==> src/rtl/mmio_uart_fifo_interface_if.sv <==
// CPU data-memory port plus UART TX/RX side signals for the MMIO UART bridge.
// Latency: n/a (signal bundle only).
// Backpressure: n/a; the bridge drops pushes into a full FIFO and flags the overflow.
//
// master: CPU / UART environment side (drives the bus and the UART inputs)
// slave : the bridge (decodes the bus, drives tx byte/start and load data)
interface mmio_uart_fifo_interface_if;
    logic [31:0] data_memory_address;
    logic [31:0] data_memory_write_data;
    logic        data_memory_write_enable;
    logic        data_memory_read_enable;
    logic        UART_busy;
    logic [7:0]  uart_rx_data;
    logic        uart_rx_valid;
    logic [7:0]  mmio_uart_tx_data;
    logic        mmio_uart_tx_start;
    logic [31:0] mmio_read_data;
    logic        mmio_hit;

    modport master (
        output data_memory_address, data_memory_write_data,
               data_memory_write_enable, data_memory_read_enable,
               UART_busy, uart_rx_data, uart_rx_valid,
        input  mmio_uart_tx_data, mmio_uart_tx_start, mmio_read_data, mmio_hit
    );

    modport slave (
        input  data_memory_address, data_memory_write_data,
               data_memory_write_enable, data_memory_read_enable,
               UART_busy, uart_rx_data, uart_rx_valid,
        output mmio_uart_tx_data, mmio_uart_tx_start, mmio_read_data, mmio_hit
    );
endinterface

==> src/rtl/mmio_uart_fifo_interface.sv <==
// MMIO bridge: CPU stores into a TX FIFO drained to the UART, RX bytes buffered for polling.
// Latency: loads are combinational; a pushed TX byte launches 1 cycle later when the UART is idle.
// Backpressure: none to the CPU; pushes into a full FIFO are dropped and set a sticky overflow flag.
//
// Ports: clk, reset_n (async active-low); bus (slave modport): CPU address/data/strobes,
// UART_busy, uart_rx_data/valid in; mmio_uart_tx_data/start, mmio_read_data, mmio_hit out.
module mmio_uart_fifo_interface #(
    parameter logic [31:0] BASE_ADDR   = 32'h1001_0000,
    parameter int          TX_DEPTH    = 8,
    parameter int          RX_DEPTH    = 8,
    parameter int          ACK_TIMEOUT = 4
) (
    input  logic                         clk,
    input  logic                         reset_n,
    mmio_uart_fifo_interface_if.slave    bus
);
    localparam int TX_AW = $clog2(TX_DEPTH);
    localparam int RX_AW = $clog2(RX_DEPTH);
    localparam int TX_LW = TX_AW + 1;
    localparam int RX_LW = RX_AW + 1;

    typedef enum logic [1:0] {S_IDLE, S_WAIT_ACK, S_WAIT_DONE} state_t;

    // ---------------- address decode ----------------
    // Subtracting the base makes addresses below the window wrap to huge values,
    // so a single unsigned compare covers both window edges.
    logic [31:0] w_off;
    logic        w_hit;
    logic [1:0]  w_idx;
    logic        w_wr_tx, w_wr_ctrl, w_rd_rx;
    logic        w_unused;

    assign w_off     = bus.data_memory_address - BASE_ADDR;
    assign w_hit     = (w_off < 32'd16);
    assign w_idx     = w_off[3:2];
    assign w_wr_tx   = bus.data_memory_write_enable & w_hit & (w_idx == 2'd0);
    assign w_wr_ctrl = bus.data_memory_write_enable & w_hit & (w_idx == 2'd3);
    assign w_rd_rx   = bus.data_memory_read_enable  & w_hit & (w_idx == 2'd2);
    assign w_unused  = ^bus.data_memory_write_data[31:8];

    // ---------------- TX FIFO ----------------
    logic [7:0]       r_tx_mem [TX_DEPTH];
    logic [TX_AW-1:0] r_tx_wptr, r_tx_rptr;
    logic [TX_LW-1:0] r_tx_level;
    logic             r_tx_ovf;
    logic             w_tx_empty, w_tx_full, w_tx_flush, w_tx_push_req, w_tx_push, w_tx_pop;

    assign w_tx_empty    = (r_tx_level == '0);
    assign w_tx_full     = (r_tx_level == TX_LW'(TX_DEPTH));
    assign w_tx_flush    = w_wr_ctrl & bus.data_memory_write_data[2];
    assign w_tx_push_req = w_wr_tx & ~w_tx_flush;
    assign w_tx_push     = w_tx_push_req & (~w_tx_full | w_tx_pop);

    always_ff @(posedge clk) begin
        if (w_tx_push) r_tx_mem[r_tx_wptr] <= bus.data_memory_write_data[7:0];
    end

    always_ff @(posedge clk or negedge reset_n) begin
        if (!reset_n) begin
            r_tx_wptr  <= '0;
            r_tx_rptr  <= '0;
            r_tx_level <= '0;
            r_tx_ovf   <= 1'b0;
        end else begin
            if (w_tx_flush) begin
                r_tx_wptr  <= '0;
                r_tx_rptr  <= '0;
                r_tx_level <= '0;
            end else begin
                if (w_tx_push) r_tx_wptr <= r_tx_wptr + TX_AW'(1);
                if (w_tx_pop)  r_tx_rptr <= r_tx_rptr + TX_AW'(1);
                r_tx_level <= r_tx_level + TX_LW'(w_tx_push) - TX_LW'(w_tx_pop);
            end
            // a new overflow beats a same-cycle clear
            if (w_tx_push_req & w_tx_full & ~w_tx_pop) r_tx_ovf <= 1'b1;
            else if (w_wr_ctrl & bus.data_memory_write_data[0]) r_tx_ovf <= 1'b0;
        end
    end

    // ---------------- RX FIFO ----------------
    logic [7:0]       r_rx_mem [RX_DEPTH];
    logic [RX_AW-1:0] r_rx_wptr, r_rx_rptr;
    logic [RX_LW-1:0] r_rx_level;
    logic             r_rx_ovf;
    logic             w_rx_empty, w_rx_full, w_rx_flush, w_rx_push_req, w_rx_push, w_rx_pop;
    logic [7:0]       w_rx_head;

    assign w_rx_empty    = (r_rx_level == '0);
    assign w_rx_full     = (r_rx_level == RX_LW'(RX_DEPTH));
    assign w_rx_flush    = w_wr_ctrl & bus.data_memory_write_data[3];
    assign w_rx_push_req = bus.uart_rx_valid & ~w_rx_flush;
    // a load of an empty FIFO pops nothing, so a same-cycle push into empty survives
    assign w_rx_pop      = w_rd_rx & ~w_rx_empty;
    assign w_rx_push     = w_rx_push_req & (~w_rx_full | w_rx_pop);
    assign w_rx_head     = w_rx_empty ? 8'h00 : r_rx_mem[r_rx_rptr];

    always_ff @(posedge clk) begin
        if (w_rx_push) r_rx_mem[r_rx_wptr] <= bus.uart_rx_data;
    end

    always_ff @(posedge clk or negedge reset_n) begin
        if (!reset_n) begin
            r_rx_wptr  <= '0;
            r_rx_rptr  <= '0;
            r_rx_level <= '0;
            r_rx_ovf   <= 1'b0;
        end else begin
            if (w_rx_flush) begin
                r_rx_wptr  <= '0;
                r_rx_rptr  <= '0;
                r_rx_level <= '0;
            end else begin
                if (w_rx_push) r_rx_wptr <= r_rx_wptr + RX_AW'(1);
                if (w_rx_pop)  r_rx_rptr <= r_rx_rptr + RX_AW'(1);
                r_rx_level <= r_rx_level + RX_LW'(w_rx_push) - RX_LW'(w_rx_pop);
            end
            if (w_rx_push_req & w_rx_full & ~w_rx_pop) r_rx_ovf <= 1'b1;
            else if (w_wr_ctrl & bus.data_memory_write_data[1]) r_rx_ovf <= 1'b0;
        end
    end

    // ---------------- TX handshake FSM ----------------
    state_t     r_state, w_state_nxt;
    logic [7:0] r_cnt, w_cnt_nxt;
    logic [7:0] r_tx_data, w_tx_data_nxt;
    logic       r_tx_start, w_tx_start_nxt;

    always_ff @(posedge clk or negedge reset_n) begin
        if (!reset_n) begin
            r_state    <= S_IDLE;
            r_cnt      <= 8'h00;
            r_tx_data  <= 8'h00;
            r_tx_start <= 1'b0;
        end else begin
            r_state    <= w_state_nxt;
            r_cnt      <= w_cnt_nxt;
            r_tx_data  <= w_tx_data_nxt;
            r_tx_start <= w_tx_start_nxt;
        end
    end

    always_comb begin
        w_state_nxt    = r_state;
        w_cnt_nxt      = r_cnt;
        w_tx_data_nxt  = r_tx_data;
        w_tx_start_nxt = 1'b0;
        w_tx_pop       = 1'b0;
        case (r_state)
            S_IDLE: begin
                if (!w_tx_empty && !bus.UART_busy) begin
                    w_tx_data_nxt  = r_tx_mem[r_tx_rptr];
                    w_tx_start_nxt = 1'b1;
                    w_tx_pop       = 1'b1;
                    w_cnt_nxt      = 8'h00;
                    w_state_nxt    = S_WAIT_ACK;
                end
            end
            S_WAIT_ACK: begin
                // no ack within the window: treat the byte as sent and move on
                if (bus.UART_busy)                        w_state_nxt = S_WAIT_DONE;
                else if (r_cnt == 8'(ACK_TIMEOUT - 1))   w_state_nxt = S_IDLE;
                else                                      w_cnt_nxt   = r_cnt + 8'd1;
            end
            S_WAIT_DONE: begin
                if (!bus.UART_busy) w_state_nxt = S_IDLE;
            end
            default: w_state_nxt = S_IDLE;
        endcase
    end

    // ---------------- load data / outputs ----------------
    logic [31:0] w_status, w_rdata;
    logic        w_tx_busy;

    assign w_tx_busy = (r_state != S_IDLE) | ~w_tx_empty;
    assign w_status  = {8'h00, 8'(r_rx_level), 8'(r_tx_level), 3'b000,
                        r_rx_ovf, r_tx_ovf, ~w_rx_empty, w_tx_full, w_tx_busy};

    always_comb begin
        w_rdata = 32'h0;
        if (w_hit) begin
            case (w_idx)
                2'd1:    w_rdata = w_status;
                2'd2:    w_rdata = {24'h0, w_rx_head};
                default: w_rdata = 32'h0;
            endcase
        end
    end

    assign bus.mmio_read_data     = w_rdata;
    assign bus.mmio_hit           = w_hit;
    assign bus.mmio_uart_tx_data  = r_tx_data;
    assign bus.mmio_uart_tx_start = r_tx_start;
endmodule

==> src/flat_wrapper.sv <==
// flat-port wrapper written by rule: the top's interface ports become plain ports
module mmio_uart_fifo_interface_flat 
#(
    parameter logic [31:0] BASE_ADDR   = 32'h1001_0000,
    parameter int          TX_DEPTH    = 8,
    parameter int          RX_DEPTH    = 8,
    parameter int          ACK_TIMEOUT = 4
)
  (clk, reset_n, bus_data_memory_address, bus_data_memory_write_data, bus_data_memory_write_enable, bus_data_memory_read_enable, bus_UART_busy, bus_uart_rx_data, bus_uart_rx_valid, bus_mmio_uart_tx_data, bus_mmio_uart_tx_start, bus_mmio_read_data, bus_mmio_hit);
  mmio_uart_fifo_interface_if bus_i ();
  input  logic clk;
  input  logic reset_n;
  input wire logic [$bits(bus_i.data_memory_address)-1:0] bus_data_memory_address;
  input wire logic [$bits(bus_i.data_memory_write_data)-1:0] bus_data_memory_write_data;
  input wire logic [$bits(bus_i.data_memory_write_enable)-1:0] bus_data_memory_write_enable;
  input wire logic [$bits(bus_i.data_memory_read_enable)-1:0] bus_data_memory_read_enable;
  input wire logic [$bits(bus_i.UART_busy)-1:0] bus_UART_busy;
  input wire logic [$bits(bus_i.uart_rx_data)-1:0] bus_uart_rx_data;
  input wire logic [$bits(bus_i.uart_rx_valid)-1:0] bus_uart_rx_valid;
  output wire logic [$bits(bus_i.mmio_uart_tx_data)-1:0] bus_mmio_uart_tx_data;
  output wire logic [$bits(bus_i.mmio_uart_tx_start)-1:0] bus_mmio_uart_tx_start;
  output wire logic [$bits(bus_i.mmio_read_data)-1:0] bus_mmio_read_data;
  output wire logic [$bits(bus_i.mmio_hit)-1:0] bus_mmio_hit;
  assign bus_i.data_memory_address = bus_data_memory_address;
  assign bus_i.data_memory_write_data = bus_data_memory_write_data;
  assign bus_i.data_memory_write_enable = bus_data_memory_write_enable;
  assign bus_i.data_memory_read_enable = bus_data_memory_read_enable;
  assign bus_i.UART_busy = bus_UART_busy;
  assign bus_i.uart_rx_data = bus_uart_rx_data;
  assign bus_i.uart_rx_valid = bus_uart_rx_valid;
  assign bus_mmio_uart_tx_data = bus_i.mmio_uart_tx_data;
  assign bus_mmio_uart_tx_start = bus_i.mmio_uart_tx_start;
  assign bus_mmio_read_data = bus_i.mmio_read_data;
  assign bus_mmio_hit = bus_i.mmio_hit;
  mmio_uart_fifo_interface #(.BASE_ADDR(BASE_ADDR), .TX_DEPTH(TX_DEPTH), .RX_DEPTH(RX_DEPTH), .ACK_TIMEOUT(ACK_TIMEOUT)) u_core (.clk(clk), .reset_n(reset_n), .bus(bus_i));
endmodule
==> config.mk <==
export PLATFORM = ihp-sg13g2
export DESIGN_NAME = mmio_uart_fifo_interface_flat
export DESIGN_NICKNAME = d
export VERILOG_FILES = /design/src/rtl/mmio_uart_fifo_interface_if.sv /design/src/rtl/mmio_uart_fifo_interface.sv /design/src/flat_wrapper.sv
export SDC_FILE = /design/constraint.sdc
export NUM_CORES = 1
export LEC_CHECK = 0
export ABC_AREA = 1
export BUFFER_PORTS_ARGS = -buffer_cell sg13g2_buf_4
export CORE_MARGIN = 22
export CORE_UTILIZATION = 45
export DETAILED_ROUTE_END_ITERATION = 8
export PLACE_DENSITY = 0.66
export SETUP_SLACK_MARGIN = 0.02
export SYNTH_ARGS = -nofsm -noshare
export SYNTH_HDL_FRONTEND = slang
export SYNTH_SLANG_ARGS = --single-unit
==> constraint.sdc <==
create_clock -name clk -period 5.75 [get_ports clk]
set_clock_uncertainty 0.15 [all_clocks]
set_input_delay 1.725 -clock clk [delete_from_list [all_inputs] [get_ports clk]]
set_output_delay 1.725 -clock clk [all_outputs]
set_load 0.005 [all_outputs]
# Word level (Yosys, flattened, before mapping)
# Memories as Yosys holds them, arrays and structs flattened. A register that Yosys moved wholly into a read port is not among the register bits.
# Cells that the tools add are included.
# Widths: inputs -> output; s select.
# op_classes
add_sub_neg,10
n_lt_le_gt_ge,1
eq_ne,13
n_mux,32
bitwise_logic,29
n_reduce_logical,19
# op_table
cell,n
$pmux 20 s2,1
$lt 32x5->1 const B,1
$mux 32,1
$mux 8,4
$sub 32x29->32 const B,1
$mux 3,8
$and 1x1->1,18
$pmux 8 s2,1
$reduce_bool 2->1,8
$add 3x1->3 const B,4
$mux 1,10
$add 4x1->4,2
$add 8x1->8 const B,1
$eq 4x4->1 const B,2
$eq 8x2->1 const B,1
$logic_not 4->1,2
$mux 2,4
$mux 4,2
$not 1->1,8
$sub 4x1->4,2
$eq 2x2->1 const B,3
$ne 2x2->1 const B,3
$pmux 2 s3,1
$eq 2x1->1 const B,2
9 further kinds,14
# word_totals
ff_bits,33
ramBits,128
input_bits,78
word_cells,117
memories,2
# memory_table
memory,depth,word_bits,read_ports,rd_clocked_by_memory_dff,wr,line,text
u_core.r_rx_mem,8,8,1,0,1,mmio_uart_fifo_interface.sv:81,logic [7:0] r_rx_mem [RX_DEPTH];
u_core.r_tx_mem,8,8,1,1,1,mmio_uart_fifo_interface.sv:42,logic [7:0] r_tx_mem [TX_DEPTH];

# Logic depth before layout (Yosys ltp)
# Gate-level depths: netlist of the first run.
# logic_depth
depth_word,11
ltp_mapped,16

# Worst setup path after synthesis of the first run
# OpenSTA, ideal clock, no wires.
# synth_path
path_kind,input to output
from,in bus_data_memory_address[28]
to,out bus_mmio_read_data[10]
arrival_ns,2.386
required_time_ns,3.875
setup_slack_ns,1.489
stages,9
n_path_buf,1
cell_sequence,inv_2 nor2_1 nand2_1 nor2_2 nand2_1 nor2_2 inv_1 buf_1 nor3_1
# synth_between
elab_chain_len,3
# synth_lines
item,line,text
"start, declared",flat_wrapper.sv:13,input wire logic [$bits(bus_i.data_memory_address)-1:0] bus_data_memory_address;
$sub 32x29->32,mmio_uart_fifo_interface.sv:33,assign w_off = bus.data_memory_address - BASE_ADDR;
$lt 32x5->1,mmio_uart_fifo_interface.sv:34,assign w_hit = (w_off < 32'd16);
via bus_mmio_hit,flat_wrapper.sv:23,output wire logic [$bits(bus_i.mmio_hit)-1:0] bus_mmio_hit;
$mux 32,mmio_uart_fifo_interface.sv:181,if (w_hit) begin
"end, declared",flat_wrapper.sv:22,output wire logic [$bits(bus_i.mmio_read_data)-1:0] bus_mmio_read_data;
# The timed path passes the listed nets, and every way through them passes these cells.

# Final worst setup path of the first run
# layout_path
from,in bus_data_memory_address[16]
to,out bus_mmio_read_data[9]
# layout_between
elab_chain_len,3
# layout_lines
item,line
$sub 32x29->32,mmio_uart_fifo_interface.sv:33
$lt 32x5->1,mmio_uart_fifo_interface.sv:34
$mux 32,mmio_uart_fifo_interface.sv:181
# Every way passes these cells.

==> results of run 1 <==
==> area by class of cell <==
type / instances / share of cell area [%]
Tie cell: 144 / 5.52
Inverter: 82 / 2.38
Sequential cell: 169 / 43.8
Timing Repair Buffer: 145 / 8.52
Multi-Input combinational cell: 673 / 31.6
Clock inverter: 9 / 0.259
Clock buffer: 49 / 7.95
==> cell families (layout without fill, tap and decap cells) <==
group | Yosys count | in the layout | synth area share [%]
compound gates | 226 | 226 | 14.3
xor+xnor | 9 | 9 | 0.860
buf+inv | 136 | 285 | 6.03
flops | 169 | 169 | 54.5
mux | 10 | 10 | 1.19
other cells | 2 | 144 | 0.0956
simple gates | 428 | 428 | 23.1
==> report_power, final <==
group          switching (uW)  total (uW)  internal [uW]
combinational             384         670            286
sequential                108        2100           2000
clock                     384        1210            830
==> path summary, 6_finish.rpt <==
path	from	endpoint	depth (start not counted)
worst max register to register	u_core.r_rx_level[2]	u_core.r_rx_mem[5][6]	12
max in group asynchronous	reset_n	u_core.r_state[0]	4
worst min register to register	u_core.r_tx_mem[2][7]	u_core.r_tx_mem[2][7]	2
worst min-delay path	u_core.r_tx_mem[2][7]	u_core.r_tx_mem[2][7]	2
worst max-delay path	bus_data_memory_address[16]	bus_mmio_read_data[9]	11
min in group asynchronous	reset_n	u_core.r_rx_level[3]	1
==> sequential cells by signal, indices dropped and copies added, names as in the netlist, 2 cells and up <==
register                      count
u_core.bus.mmio_uart_tx_data      8
u_core.r_cnt                      8
u_core.r_rx_level                 4
u_core.r_rx_mem                  64
u_core.r_rx_rptr                  3
u_core.r_rx_wptr                  3
u_core.r_state                    2
u_core.r_tx_level                 4
u_core.r_tx_mem                  64
u_core.r_tx_rptr                  3
u_core.r_tx_wptr                  3
==> critical path, stage by stage <==
cell,delay (ns)
buf_4,0.07
inv_1,0.04
nor2_2,0.06
nand2_2,0.05
nor2_2,0.04
nand2_1,0.06
nor2_2,0.18
inv_1,0.17
buf_1,0.16
nor3_1,0.15
buf_4,0.14
==> per-stage QoR <==
| step | cell area (sq um) | util, % | worst slack (ns) | std cells |
|---|---|---|---|---|
| 5_1_grt | 18900 | 56.9 | 0.904 | 1271 |
| 3_5_place_dp | 17400 | 52.2 | 1.02 | 1213 |
| 6_report | 18900 | 56.9 | 1.03 | 1271 |
| 2_1_floorplan | 16200 | - | 1.49 | 1122 |
| 3_3_place_gp | 17400 | 52.2 | 1.05 | 1213 |
| 4_1_cts | 18900 | 56.9 | 1.01 | 1271 |
==> per-layer routing <==
layer	routed length, um	vias up	global-route usage (%)	part of all wire (%)
Metal5	17	-	0	0.060
Metal1	-	3803	-	-
Metal4	309	4	0.0342	1.1
Metal2	14500	3155	17.3	51
Metal3	13600	66	12.9	48
==> cell usage in the layout, fill, tap and decap left out, drive strengths merged, types with 4 or more instances in the layout <==
cell,Yosys,routed
nand4,4,4
nand2,203,203
dfrbpq,169,169
tielo,1,16
nor2b,9,9
nor2,72,72
xnor2,8,8
a221oi,18,18
a22oi,6,6
inv,82,91
buf,54,194
mux2,10,10
a21oi,39,39
o21ai,161,161
nand3,59,59
nand2b,54,54
tiehi,1,128
nor3,22,22
==> flow_summary.yaml, run 1 <==
pwr:
  p_per_area_nw_per_um2: 211
  total_power_uw: 3990
  ir_drop_mv: 2.33
  p_leak_uw: 0.996
cts:
  ctsHoldBuffers: 0
  cts_buffers: 49
  post_cts_resized: 0
  clk_pin_slew_worst_paths_ns: 0.02
  cts_tree: "done"
  clock_latency_ns: 0.38
  cts_max_level: 5
  cts.sinks: 169
  cts_root_buffer: "buf_8"
  cts_setup_buffers: 0
  clockBufferDepth: 3
global_routing:
  grt_pass1_vias: 7306
  overflow: 0
  grt_pass1_wl_um: 45100
  grt_max_degree: 17
  grt_usage_pct: 7.45
  antenna_found_initial: 0
drt:
  via_per_inst: 5.53
  drt_iter0_markers: 266
  first_pass_iters: 4
  drc: 0
  wirelength_um: 28400
  routedWlPerCell_um: 22.3
  vias: 7028
  final_antenna_net_count: 0
critical_path:
  critical_path_class: "in -> out"
  worstPathArrival_ns: 2.84
  worstPathMaxFanout: 7
  worst-endpoint-required_ns: 3.88
  end_kind: "output port"
  critPathLaunchType: "primary input"
  r2r_slack_ns: 3.51
timing:
  rsz0062_at_grt: "no"
  max_slew_margin_pct: 83.3
  hold-worst-slack_ns: 0.134
  slew_viol_final: 0
  tightest_slew_ns: 0.418
  fin_setup_tns_ns: 0
  period_share_pct: 82.1
  setup_violations: 0
  clock.fmax_ghz: 0.212
  post-route-min-period_ns: 4.72
  hold_viol: 0
  drv_fanout: 1
synthesis:
  ys_seq_area_share_pct: 54.5
  ys_ff_latch: 169
  synth_top_area_share_pct: 54.5
  ys_warn_count: 1
  yosys-top-cells-count: "192 x nand2_1, 169 x dfrbpq_1, 161 x o21ai_1, 80 x inv_1, 59 x nand3_1"
  ys_types: 29
  netlist_top_cells_area: "dfrbpq_1 55%, o21ai_1 9.6%, nand2_1 9.2%"
  avgSynthCellArea_sq_um: 15.5
  syn_inst: 980
  syn_area_sq_um: 15200
  synthMostInstantiatedCell: "nand2_1"
  yosysTopAreaCell: "dfrbpq_1"
  synth-main-ff-cell: "dfrbpq_1"
cells_and_area:
  multi_input_area_sq_um: 5980
  drive_gt1_share_pct: 12.3
  num_antenna_cells: 0
  seqCellArea_sq_um: 8280
  final_nets: 1342
  syn2layout_area_growth_pct: 24.5
  nFillCells: 1870
floorplan:
  num_tap_cells: 0
  die-height_um: 228
  core_area_sq_um: 33300
  io_pins: 120
  die_w_um: 228
  dieArea_sq_um: 51900
  fp-row-count: 48
  start_util_pct: 45.7
job:
  max_cap_viol_count: 0
min_path:
  min_path_type: "reg -> reg"
outcome:
  violations: "fanout limit"
  status: "complete, but fails checks"
place:
  hpwl_um: 21900
  portBuffers: 77
  gp_congestion: 0.520
Note: power is estimated with default switching activity, not from simulation.
==> inputs of run 2 (changes only) <==
- clock period: 5.75 -> 4.9 ns (I/O delays scaled with it)
==> run 2 against run 1 <==
Against the previous run:
- the run still ends with fanout limit unresolved
- die area unchanged
- hold slack improved by 0.00059 ns
- critical endpoint is now bus_mmio_read_data[8]
- sequential power increased by 18%
- utilization unchanged
- wire length increased by 1.8%
- sequential share of layout area unchanged
- global-route usage increased by 0.077 points
==> flow_summary.yaml, run 2 (synthesis results as in run 1) <==
floorplan:
  num_tap_cells: 0
  core_area_sq_um: 33300
  start_util_pct: 45.7
  dieArea_sq_um: 51900
  die-height_um: 228
  io_pins: 120
  fp-row-count: 48
  die_w_um: 228
cells_and_area:
  final_nets: 1342
  syn2layout_area_growth_pct: 24.5
  layout_commonest_cell: "nand2_1"
  final_cell_mix: "192 x nand2_1, 169 x dfrbpq_1, 161 x o21ai_1, 128 x tiehi, 89 x inv_1"
  top_regs: "u_core.r_rx_mem: 64 flops, u_core.r_tx_mem: 64 flops"
  num_antenna_cells: 0
  drive_gt1_share_pct: 12.3
timing:
  clock.fmax_ghz: 0.240
  tightest_slew_ns: 0.425
  hold_viol: 0
  fin_setup_tns_ns: 0
  slew_viol_final: 0
  period_share_pct: 85.1
  hold-worst-slack_ns: 0.135
  drv_fanout: 1
  rsz0062_at_grt: "no"
  setup_violations: 0
  post-route-min-period_ns: 4.17
  max_slew_margin_pct: 83.0
critical_path:
  crit_slowest_cell: "nor2_2"
  cpPeakStageDelay_ns: 0.19
  worstPathArrival_ns: 2.55
  critPathBufInv: 5
  critPathLaunchType: "primary input"
  worst-endpoint-required_ns: 3.28
  cp_cell_sequence: "buf_4 > inv_1 > nor2_2 > nand2_2 > nor2_2 > nand2_1 > nor2_2 > inv_1 > buf_1 > nor3_1 > buf_4"
  critPathTopFamily: "buffers and inverters"
  crit_top_cell: "nor2_2"
  worstPathMaxFanout: 7
  end_kind: "output port"
  critical_path_class: "in -> out"
drt:
  drt_iter0_markers: 256
  metal2Wirelength_um: 14800
  final_antenna_net_count: 0
  drc: 0
  wirelength_um: 28900
  first_pass_iters: 4
  wl_metal4_um: 472
  routedWlPerCell_um: 22.7
  route.metal3.wl_um: 13700
  vias: 7019
  via_per_inst: 5.52
global_routing:
  overflow: 0
  grt_max_degree: 17
  antenna_found_initial: 0
  grt_pass1_vias: 7352
  grt_usage_pct: 7.52
  grt_pass1_wl_um: 45800
cts:
  cts_root_buffer: "buf_8"
  cts_setup_buffers: 0
  cts_tree: "done"
  cts_max_level: 5
  clockBufferDepth: 3
  cts_buffers: 49
  clock_latency_ns: 0.37
  cts.sinks: 169
  post_cts_resized: 0
  clk_pin_slew_worst_paths_ns: 0.03
  ctsHoldBuffers: 0
place:
  portBuffers: 77
  gp_congestion: 0.520
  hpwl_um: 22100
pwr:
  ir_drop_mv: 7.08
  p_per_area_nw_per_um2: 248
  p_leak_uw: 1.00
outcome:
  status: "complete, but fails checks"
  violations: "fanout limit"
job:
  max_cap_viol_count: 0
min_path:
  min_path_type: "reg -> reg"
## run 2: cell counts in the layout (fill, tap and decap cells not counted)
Identical to the previous run, type by type.
## run 2: cell type report
cell class | count | area [sq um]
fillers | 1833 | 14400
flip-flops and latches | 169 | 8280
multi-input cells | 673 | 5980
repair buffers | 145 | 1610
clock buffers | 49 | 1500
tie cells | 144 | 1050
inverters | 82 | 450
clock inverters | 9 | 49.0
## run 2: metrics by stage
step	utilization, %	instance area, sq um	std cells	power (uW)	worst slack [ns]
final	56.9	18900	1271	4680	0.728
after global placement	52.2	17400	1213	3240	0.713
after global routing	56.9	18900	1271	4900	0.569
after floorplan	-	16200	1122	3020	1.15
after detailed placement	52.2	17400	1213	3270	0.703
after CTS	56.9	18900	1271	4700	0.698
## run 2: power by group
group	internal [uW]	switching, uW
combinational	335	452
sequential	2340	128
clock	973	453
total	3650	1030
## run 2: per-layer routing
layer,part of all wire [%],track usage (%)
Metal2,51,17.4
Metal3,47,13.1
Metal4,1.6,0
Metal5,0,0
## run 2: worst reg2reg max path, stage delays in order (launching register included)
cell and delay (ns):
dfrbpq_1 0.23, nor2_1 0.08, nand2_1 0.05, nand2_1 0.06, inv_1 0.16, nand3_1 0.22, nand2_2 0.08, nand3_1 0.18
nor2b_1 0.36, nand2_2 0.14, buf_1 0.16, buf_1 0.17, o21ai_1 0.14
## run 2: final timing paths
check	start	to	slack, ns	cells after the start
worst max-delay path	bus_data_memory_address[16]	bus_mmio_read_data[8]	0.73	11
worst min-delay path	u_core.r_rx_mem[5][0]	u_core.r_rx_mem[5][0]	0.13	2
worst max register to register	u_core.r_rx_level[2]	u_core.r_rx_mem[5][4]	2.57	12
worst min register to register	u_core.r_rx_mem[5][0]	u_core.r_rx_mem[5][0]	0.13	2
max in group asynchronous	reset_n	u_core.r_state[1]	2.74	4
min in group asynchronous	reset_n	u_core.r_rx_level[3]	1.14	1
==> inputs of run 3 (changes only) <==
- REMOVE_ABC_BUFFERS: unset -> 1
==> run 3 against run 2 <==
Against the previous run:
- critical path depth stayed put
- register-to-register slack hardly changed
- critical path type unchanged
- clock-buffer cell count stayed put
- hold slack hardly changed
- clock power hardly changed
- sequential share of layout area hardly changed
- the flow still finishes with violations (fanout limit)
- combinational power is 0.5% lower
- die area stayed put
==> flow_summary.yaml, run 3 (synthesis results as in run 1) <==
pwr:
  sw_frac_of_total_pct: 22.1
  ir_drop_mv: 8.88
  internal_power_uw: 3650
  seqPwrFrac_pct: 52.8
  combinationalPowerShare_pct: 16.7
  p_leak_uw: 0.998
  p_sw_uw: 1030
  p_per_area_nw_per_um2: 248
  clkPwrFrac_pct: 30.5
cts:
  cts_root_buffer: "buf_8"
  clockBufferDepth: 3
  clk_pin_slew_worst_paths_ns: 0.03
  cts_tree: "done"
  ctsHoldBuffers: 0
  cts_buffers: 49
  clock_latency_ns: 0.37
  cts_setup_buffers: 0
  cts_max_level: 5
  cts.sinks: 169
  post_cts_resized: 0
critical_path:
  reg2reg_depth: 12
  worst-endpoint-required_ns: 3.28
  worstReg2RegStart: "u_core.r_rx_level[2]"
  r2r_slack_ns: 2.56
  worstPathMaxFanout: 8
  end_kind: "output port"
  worstPathArrival_ns: 2.67
  critPathLaunchType: "primary input"
  critical_path_class: "in -> out"
  r2r_end: "u_core.r_rx_mem[5][4]"
global_routing:
  overflow: 0
  antenna_found_initial: 0
  grt_usage_pct: 7.83
  grt_pass1_vias: 7343
  grt_pass1_wl_um: 47200
  grt_max_degree: 17
outcome:
  violations: "fanout limit"
  status: "complete, but fails checks"
timing:
  drv_fanout: 1
  period_share_pct: 87.5
  hold_viol: 0
  max_slew_margin_pct: 81.2
  tightest_slew_ns: 0.471
  fin_setup_tns_ns: 0
  slew_viol_final: 0
  clock.fmax_ghz: 0.233
  setup_violations: 0
  hold-worst-slack_ns: 0.135
  post-route-min-period_ns: 4.29
  rsz0062_at_grt: "no"
drt:
  via_per_inst: 5.57
  route.metal3.wl_um: 13600
  metal2Wirelength_um: 15400
  routedWlPerCell_um: 23.5
  vias: 7071
  drc: 0
  drt_iter0_markers: 302
  wirelength_um: 29800
  first_pass_iters: 5
  final_antenna_net_count: 0
  wl_metal4_um: 749
cells_and_area:
  num_antenna_cells: 0
  final_nets: 1341
  drive_gt1_share_pct: 12.3
  stdcell_area_sq_um: 18900
  syn2layout_area_growth_pct: 24.5
  final_cell_mix: "192 x nand2_1, 169 x dfrbpq_1, 161 x o21ai_1, 128 x tiehi, 89 x inv_1"
  top_regs: "u_core.r_rx_mem: 64 flops, u_core.r_tx_mem: 64 flops"
  layout_commonest_cell: "nand2_1"
floorplan:
  start_util_pct: 45.7
  core_area_sq_um: 33300
  die-height_um: 228
  io_pins: 120
  dieArea_sq_um: 51900
  num_tap_cells: 0
  fp-row-count: 48
  die_w_um: 228
place:
  gp_congestion: 0.504
  hpwl_um: 22800
  place_area_sq_um: 17400
  portBuffers: 77
job:
  max_cap_viol_count: 0
min_path:
  min_path_type: "reg -> reg"
  min_from: "u_core.r_rx_mem[1][2]"
  hold_path_end: "u_core.r_rx_mem[1][2]"
  whs_path_depth: 2
-- run 3: cell count changes in the layout (fill, tap and decap cells not counted), sizes merged --
| cell | delta |
|---|---|
| buf | -1 |
-- run 3: per-layer routing --
layer / track usage, % / share of wire [%]
Metal5: 0 / 0
Metal2: 19.0 / 52
Metal3: 13.0 / 46
Metal4: 0 / 2.5
-- run 3: through the flow --
stage          total power, uW  instances  util (%)  setup WS (ns)
2_1_floorplan             2990       1068         -           1.19
3_3_place_gp              3250       1212      52.2          0.653
3_5_place_dp              3270       1212      52.2          0.627
4_1_cts                   4710       1270      56.8          0.621
5_1_grt                   4890       1270      56.8          0.463
6_report                  4680       1270      56.8          0.613
-- run 3: area by class of cell --
class                      count  area, sq um
tie                          144         1050
multi-input combinational    673         5980
clock inverter                 9         49.0
timing repair buffer         144         1600
inverter                      82          450
fill                        1857        14400
clock buffer                  49         1500
sequential                   169         8280
-- run 3: worst max-delay path by stage --
stage	cells after the start	from	slack, ns	endpoint
final	11	bus_data_memory_address[16]	0.61	bus_mmio_read_data[18]
after CTS	11	bus_data_memory_address[16]	0.62	bus_mmio_read_data[18]
after global routing	11	bus_data_memory_address[16]	0.46	bus_mmio_read_data[11]
after detailed placement	11	bus_data_memory_address[16]	0.63	bus_mmio_read_data[18]
after global placement	10	bus_data_memory_address[22]	0.65	bus_mmio_read_data[11]
after floorplan	8	bus_data_memory_address[28]	1.19	bus_mmio_read_data[2]
-- run 3: worst max-delay path, stage by stage --
cell and delay [ns]:
buf_4 0.07, inv_1 0.05, nor2_2 0.06, nand2_2 0.05, nor2_2 0.05, nand2_1 0.06
nor2_2 0.20, inv_1 0.20, buf_1 0.17, nor3_1 0.14, buf_4 0.13
-- run 3: power groups by stage --
stage	clock (uW)	combinational, uW	sequential, uW
after global placement	0	761	2490
after floorplan	0	530	2460
after CTS	1440	787	2480
final	1430	783	2470
after global routing	1500	891	2500
after detailed placement	0	780	2490
